--- src/rtl/alu_result_buffer.sv ---
// Result FIFO between the ALU and writeback: sanitises results, attaches {ill,dz,neg,zero} flags at push.
// Optional ALU_RESULT_BUFFER_STATS_EN adds stat_pops / stat_exc counters.
module alu_result_buffer #(
  parameter int DEPTH = 4
) (
  input  logic                       clk,
  input  logic                       rst_n,
  input  logic                       in_valid,
  output logic                       in_ready,
  input  logic [63:0]                in_result,
  input  logic [3:0]                 in_opcode,
  input  logic [31:0]                in_b,
  output logic                       out_valid,
  input  logic                       out_ready,
  output logic [63:0]                out_result,
  output logic [3:0]                 out_opcode,
  output logic [3:0]                 out_flags,
`ifdef ALU_RESULT_BUFFER_STATS_EN
  output logic [31:0]                stat_pops,
  output logic [15:0]                stat_exc,
`endif
  output logic [$clog2(DEPTH):0]     count
);

  localparam int AW = (DEPTH > 1) ? $clog2(DEPTH) : 1;
  localparam int CW = $clog2(DEPTH) + 1;
  localparam logic [CW-1:0] FULL_C = CW'(DEPTH);

  typedef struct packed {
    logic [63:0] result;
    logic [3:0]  opcode;
    logic [3:0]  flags;
  } entry_t;

  entry_t          mem_q [DEPTH];
  logic [AW-1:0]   wptr_q, wptr_d;
  logic [AW-1:0]   rptr_q, rptr_d;
  logic [CW-1:0]   count_q, count_d;
  logic            push, pop;
  entry_t          new_entry;
  logic            ill, dz, neg;
  logic [63:0]     san_result;

  // Handshake flags come only from registered count: no out_ready -> in_ready path.
  assign in_ready  = (count_q != FULL_C);
  assign out_valid = (count_q != '0);
  assign push      = in_valid && in_ready;
  assign pop       = out_valid && out_ready;

  always_comb begin
    ill        = in_opcode[3];
    dz         = !in_opcode[3] && (in_opcode[1:0] == 2'b11) && (in_b == 32'd0);
    san_result = (ill || dz) ? 64'd0 : in_result;
    neg        = (in_opcode[3:2] == 2'b01) && !dz && san_result[63];
    new_entry  = '{result: san_result, opcode: in_opcode,
                   flags: {ill, dz, neg, (san_result == 64'd0)}};
  end

  always_comb begin
    wptr_d  = wptr_q;
    rptr_d  = rptr_q;
    count_d = count_q;
    if (push) wptr_d = wptr_q + AW'(1);
    if (pop)  rptr_d = rptr_q + AW'(1);
    if (push && !pop)      count_d = count_q + CW'(1);
    else if (pop && !push) count_d = count_q - CW'(1);
  end

  always_ff @(posedge clk or negedge rst_n) begin
    if (!rst_n) begin
      wptr_q  <= '0;
      rptr_q  <= '0;
      count_q <= '0;
    end else begin
      wptr_q  <= wptr_d;
      rptr_q  <= rptr_d;
      count_q <= count_d;
    end
  end

  // Storage is not reset; contents are only observed while out_valid is high.
  always_ff @(posedge clk) begin
    if (push) mem_q[wptr_q] <= new_entry;
  end

  assign out_result = mem_q[rptr_q].result;
  assign out_opcode = mem_q[rptr_q].opcode;
  assign out_flags  = mem_q[rptr_q].flags;
  assign count      = count_q;

`ifdef ALU_RESULT_BUFFER_STATS_EN
  logic [31:0] pops_q, pops_d;
  logic [15:0] exc_q, exc_d;

  always_comb begin
    pops_d = pops_q;
    exc_d  = exc_q;
    if (pop) pops_d = pops_q + 32'd1;
    if (push && (ill || dz) && (exc_q != 16'hFFFF)) exc_d = exc_q + 16'd1;
  end

  always_ff @(posedge clk or negedge rst_n) begin
    if (!rst_n) begin
      pops_q <= '0;
      exc_q  <= '0;
    end else begin
      pops_q <= pops_d;
      exc_q  <= exc_d;
    end
  end

  assign stat_pops = pops_q;
  assign stat_exc  = exc_q;
`endif

endmodule

--- config.mk ---
export PLATFORM = asap7
export DESIGN_NAME = alu_result_buffer
export DESIGN_NICKNAME = d
export VERILOG_FILES = /design/src/rtl/alu_result_buffer.sv
export SDC_FILE = /design/constraint.sdc
export NUM_CORES = 1
export LEC_CHECK = 0
export ABC_AREA = 1
export BUFFER_PORTS_ARGS = -buffer_cell BUFx2_ASAP7_75t_R
export CELL_PAD_IN_SITES_DETAIL_PLACEMENT = 1
export CELL_PAD_IN_SITES_GLOBAL_PLACEMENT = 2
export CORE_MARGIN = 0.5
export CORE_UTILIZATION = 41
export CORNER = TC
export CTS_CLUSTER_DIAMETER = 15
export CTS_CLUSTER_SIZE = 8
export DETAILED_ROUTE_END_ITERATION = 8
export GPL_ROUTABILITY_DRIVEN = 0
export PLACE_DENSITY_LB_ADDON = 0.1
export SLEW_MARGIN = 5
export SYNTH_ARGS = -nofsm -noshare
export SYNTH_HDL_FRONTEND = slang
export SYNTH_SLANG_ARGS = --single-unit
--- constraint.sdc ---
# times in ps, capacitances in fF
create_clock -name clk -period 930 [get_ports clk]
set_input_delay 46.5 -clock clk [delete_from_list [all_inputs] [get_ports clk]]
set_output_delay 46.5 -clock clk [all_outputs]
set_load 5 [all_outputs]
==> results_dict.tcl, run 1 <==
set metrics [dict create \
    worstPathCellList "INVx4 -> BUFx3 -> AO21x1 -> AO21x1 -> NAND2x1 -> BUFx2" \
    reg2reg_to "mem_q[2][24]" \
    htree_levels 2 \
    fp.coreArea_um2 506 \
    reg2reg_depth 8 \
    finalCritPeriodShare_pct 56.4 \
    dp.cells 2052 \
    syn_area_um2 210 \
    worst_slew_pin_slew_ps 257 \
    synth_ff_type "DFFHQNx1" \
    die_x_um 23.6 \
    synth-xor-area-share_pct 0.381 \
    fin_nets 2049 \
    post-cts-setup-buffers 0 \
    synth_area_leaders "DFFHQNx1 (39%), AO21x1 (23%), NOR2x1 (13%)" \
    wl_per_cell_um 2.17 \
    crit_type "reg2out" \
    slew_headroom_pct 19.6 \
    viasPerCell 6.77 \
    critPathSlowestCell "BUFx3" \
    cts_buffer_depth 3 \
    rsz0062_at_grt "false" \
    yosysWarnings 1 \
    vias 14300 \
    drv_slew 0 \
    max_clock_freq_ghz 1.91 \
    min_path_cells 4 \
    drive_gt1_share_pct 17.1 \
    cp_max_fo 75 \
    ys_seq_area_share_pct 40.6 \
    synthMostInstantiatedCell "AO21x1" \
    diodes 0 \
    fill_cells 3445 \
    drtIter0Drc 194 \
    avgSynthCellArea_um2 0.116 \
    fin_setup_tns_ps 0 \
    drc 0 \
    ff2ff_setup_slack_ps 424 \
    rr_startpoint "count[0]" \
    area_growth_pct 11.9 \
    endpoint_kind "primary output" \
    min_to "mem_q[2][14]" \
    holdWs_ps 4.24 \
    post-route-min-period_ps 524 \
    max_stage_delay_ps 108 \
    critPathTopFamily "buffers and inverters" \
    maxCapViolCount 0 \
    power.density_nw_per_um2 9760 \
    vdd_ir_drop_max_mv 2.77 \
    core.rowCount 83 \
    netlist_top_cells_count "AO21x1 (563), NOR2x1 (314), DFFHQNx1 (284)" \
    cts_root_buffer "BUFx8" \
    final_cells 2116 \
    synth_comb_area_leader "compound AO/OA/AOI/OAI gates" \
    synth_compound_area_share_pct 25.7 \
    port_buffers 180 \
    hp-start "in_result[6]" \
    clkLatencyLatePin_ps 94 \
    track_usage_pct 9.98 \
    status "completed" \
    yosys.area.top_type "DFFHQNx1" \
    grt_pass1_vias 14300 \
    drt_pass1_iterations 4 \
    synth_cells 1809 \
    grt_overflow_total 0 \
    hold_violations 0 \
    ant_nets 0 \
    cts_buffers 42 \
    fin_skew_ps 9.48 \
    cp.arrival_ps 478 \
    initial_core_util_pct 41.6 \
    cts_tree "built" \
    synthArstFlopShare_pct 2.41 \
    grt_start_max_net_pins 143 \
    cp.buffers_inverters 3 \
    path_common_cell "AO21x1" \
    netlist.area_leader.share_pct 39.4 \
    seq_area_um2 85.5 \
    synth_cell_types 27 \
    clkSlewWorstSetupHoldPaths_ps 10 \
    dp_hpwl_um 2800 \
    multiInputGateArea_um2 103 \
    cts_sinks 291 \
    die_h_um 23.6 \
    finalWirelength_um 4600 \
    finalSetupViolations 0 \
    synth-simple-area-share_pct 22.7 \
    io_pins 181 \
    cp-start-kind "register" \
    synth_seq_cells 291 \
    dieArea_um2 559 \
    min_path_type "in2reg" \
    p_leak_nw 195 \
    cp_data_required_time_ps 884 \
    grt_first_pass_wirelength_um 7170 \
    synth-adder-area-share_pct 0 \
]
==> cell type report <==
cell class                      instances  area share, %
Clock buffer                           49           6.10
Multi-Input combinational cell       1117           43.6
Inverter                              281           5.33
Timing Repair Buffer                  205           6.51
Sequential cell                       291           36.3
Tap cell                              166           2.06
Tie cell                                7          0.130
==> metrics by stage <==
| step | worst slack [ps] | utilization [%] | cell area, um2 | total power, mW |
|---|---|---|---|---|
| 5_1_grt | 386 | 46.5 | 235 | 2.39 |
| 3_5_place_dp | 420 | 43.5 | 220 | 1.83 |
| 6_report | 406 | 46.5 | 235 | 2.30 |
| 4_1_cts | 406 | 46.5 | 235 | 2.32 |
| 3_3_place_gp | 429 | 43.5 | 220 | 1.83 |
| 2_1_floorplan | 605 | - | 211 | 1.65 |
==> report_power, final <==
group	total [mW]	leakage, nW	internal, mW	switching (mW)
Combinational	1.03	106	0.433	0.600
Sequential	0.780	65.7	0.688	0.0916
Clock	0.485	22.6	0.323	0.162
==> what timing repair did <==
item / in CTS / in global routing
endpoints found under the hold margin: 28 / 1
resized for setup: 0 / 0
hold buffers: 14 / 1
==> per-layer routing <==
metal / vias up / global-route usage [%] / wire length [um]
M1: 5925 / - / -
M2: 7727 / 23.7 / 2010
M3: 524 / 20.2 / 2170
M4: 158 / 2.40 / 278
M5: 0 / 2.31 / 136
M6: 0 / 0 / 0
M7: - / 0 / 0
==> kinds of logic after synthesis <==
family          Yosys count
simple gates            508
compound gates          604
xor+xnor                  5
other cells               1
flops                   291
buf+inv                 400
==> registers in the layout, indices dropped and copies added, names as in the netlist <==
| name | count |
|---|---|
| mem_q | 284 |
| wptr_q | 2 |
| count | 3 |
| rptr_q | 2 |
==> cell usage in the layout (no fill, tap or decap) <==
master       count
BUFx16f         40
NAND2x2         52
OR4x1            2
DFFASRHQNx1      7
BUFx8            5
TIEHIx1          7
AND2x2          12
NOR2x2           1
AND2x4           1
AO32x1           2
BUFx24           1
INVx1          274
INVx2            2
INVx4            5
AOI21x1          5
AND5x1           2
BUFx2          198
OAI21x1         32
AND3x2           2
AO22x1           1
AO21x1         563
XOR2x2           5
DFFHQNx1       284
BUFx6f           4
AO221x1          1
AND3x1           8
NOR2x1         314
NAND2x1        114
BUFx3            6
==> worst max path at each step <==
stage                         start        endpoint  slack [ps]  cells after the start
after floorplan            count[0]    mem_q[3][33]         605                      9
after global placement     count[0]    mem_q[2][22]         429                      8
after detailed placement   count[0]    mem_q[2][23]         420                      8
after CTS                 rptr_q[1]  out_result[61]         406                      6
after global routing      rptr_q[1]  out_result[24]         386                      6
final                     rptr_q[1]  out_result[24]         406                      6
==> worst register-to-register path, stage delays in order, from the launching register on <==
cell and delay [ps]:
DFFASRHQNx1 72, AND2x2 39, NAND2x2 15, AND2x4 27
AND3x1 73, INVx4 99, BUFx3 105, NOR2x1 37
AO21x1 19
(Power assumes the default switching activity.)
==> inputs of run 2 (changes only) <==
CORE_UTILIZATION = 38   (was 41)
clock period = 520 ps   (was 930 ps; I/O delays follow)
==> run 2 against run 1 <==
Compared with the run above:
- via count up 3.8%
- global-route usage down 0.22 points
- flip-flop and latch count stayed put
- critical path depth did not move
- first-iteration DRC count increased by 7.2%
- sequential share of layout area decreased by 1.5 points
- worst setup slack worse by 330 ps
- core utilization shrank 1.5 points
- critical path type unchanged
- largest power group unchanged
- highest routed layer unchanged
==> results_dict.tcl, run 2 (synthesized netlist as in run 1, its figures left out) <==
set metrics [dict create \
    port_buffers 180 \
    fp.coreArea_um2 544 \
    clkLatencyLatePin_ps 93 \
    dp_hpwl_um 2990 \
    htree_levels 2 \
    power.density_nw_per_um2 16900 \
    min_to "mem_q[1][47]" \
    crit_type "reg2out" \
    setup_slack_ps 75.6 \
    hp-start "in_result[39]" \
    maxCapViolCount 0 \
    clkSlewWorstSetupHoldPaths_ps 10 \
    core.rowCount 86 \
    critPathSlowestCell "DFFASRHQNx1" \
    grt_start_max_net_pins 143 \
    fin_skew_ps 8.29 \
    reg2reg_to "mem_q[3][47]" \
    vdd_ir_drop_max_mv 4.69 \
    cts_buffers 42 \
    drc 0 \
    dieArea_um2 602 \
    drtIter0Drc 208 \
    area_growth_pct 16.6 \
    io_pins 181 \
    cts_sinks 291 \
    regMostFlops "mem_q" \
    cts_tree "built" \
    drt_pass1_iterations 4 \
    slew_headroom_pct 33.4 \
    finalSetupViolations 0 \
    cp.arrival_ps 418 \
    cts_root_buffer "BUFx8" \
    hold_violations 0 \
    ff2ff_setup_slack_ps 117 \
    track_usage_pct 9.77 \
    cp-start-kind "register" \
    crit_start "rptr_q[1]" \
    endpoint_kind "primary output" \
    cts_buffer_depth 3 \
    worstPathCellList "INVx4 -> BUFx6f -> AO21x1 -> AO21x1 -> NAND2x1 -> BUFx2" \
    path_common_cell "AO21x1" \
    cp.buffers_inverters 3 \
    fin_total_pwr_mw 4.15 \
    vias 14900 \
    initial_core_util_pct 38.7 \
    grt_first_pass_wirelength_um 7600 \
    cp_data_required_time_ps 494 \
    rsz0062_at_grt "false" \
    post-route-min-period_ps 444 \
    min_path_type "in2reg" \
    mostFrequentLayoutCell "AO21x1" \
    wl_per_cell_um 2.16 \
    fin_setup_tns_ps 0 \
    max_clock_freq_ghz 2.25 \
    post-cts-setup-buffers 0 \
    max_stage_delay_ps 70 \
    cp_max_fo 72 \
    final_cell_mix "AO21x1 (563), NOR2x1 (314), BUFx2 (299)" \
    reg2reg_depth 8 \
    min_path_cells 5 \
    critPathTopFamily "buffers and inverters" \
    largest_reg_flops 284 \
    viasPerCell 6.64 \
    ant_nets 0 \
    p_leak_nw 206 \
    finalCritPeriodShare_pct 85.5 \
    diodes 0 \
    die_x_um 24.5 \
    grt_overflow_total 0 \
    drive_gt1_share_pct 21.9 \
    finalWirelength_um 4850 \
    rr_startpoint "count[0]" \
    status "completed" \
    die_h_um 24.5 \
    drv_slew 0 \
    worst_slew_pin_slew_ps 213 \
    grt_pass1_vias 14900 \
    dp_slack_ps 128 \
    fin_nets 2169 \
]
[run 2: cell count changes in the layout (fill, tap and decap cells not counted), sizes merged]
cell	delta
BUF	+120
[run 2: cell type report]
class	count	area [um2]
Tie cell	7	0.306
Inverter	281	12.5
Fill cell	3667	299
Multi-Input combinational cell	1117	103
Sequential cell	291	85.5
Tap cell	172	5.02
Clock buffer	49	14.4
Timing Repair Buffer	325	25.0
[run 2: repair_timing]
item,in CTS,in global routing
hold buffers,115,1
resized for setup,0,0
hold endpoints to repair,288,1
[run 2: worst register-to-register path: stages, from the launching register on]
cell         delay [ps]
DFFASRHQNx1          72
AND2x2               39
NAND2x2              15
AND2x4               27
AND3x2               62
INVx4                50
BUFx10               75
NOR2x1               29
AO21x1               18
[run 2: power by group]
| part | switching, mW | internal (mW) |
|---|---|---|
| sequential | 0.163 | 1.23 |
| clock | 0.291 | 0.578 |
| combinational | 1.09 | 0.799 |
| total | 1.54 | 2.61 |
[run 2: how the worst max path moves through the flow]
stage                     slack (ps)             to  cells after the start
final                             76  out_opcode[3]                      6
after global routing              54  out_opcode[3]                      6
after CTS                         72  out_opcode[3]                      6
after detailed placement         128   mem_q[0][29]                      8
after global placement           128    mem_q[0][0]                     15
after floorplan                  195   mem_q[3][33]                      9
[run 2: routing by layer]
layer	share of wire (%)	wire length [um]	vias up	global-route usage, %
M7	0	0	-	0
M6	0	0	0	0
M5	2.8	137	0	2.23
M4	5.7	275	159	2.28
M3	48	2330	481	19.9
M2	43	2110	8080	23.0
M1	-	-	6165	-
[run 2: stage by stage]
stage                     area, um2  std cells  utilization, %  hold WS, ps
after detailed placement        223       2077            40.9         25.5
final                           245       2242            45.1         3.37
after global routing            245       2242            45.1        0.125
after global placement          223       2077            40.9         25.3
after CTS                       245       2241            45.1     0.000652
after floorplan                 211       1815               -         4.84
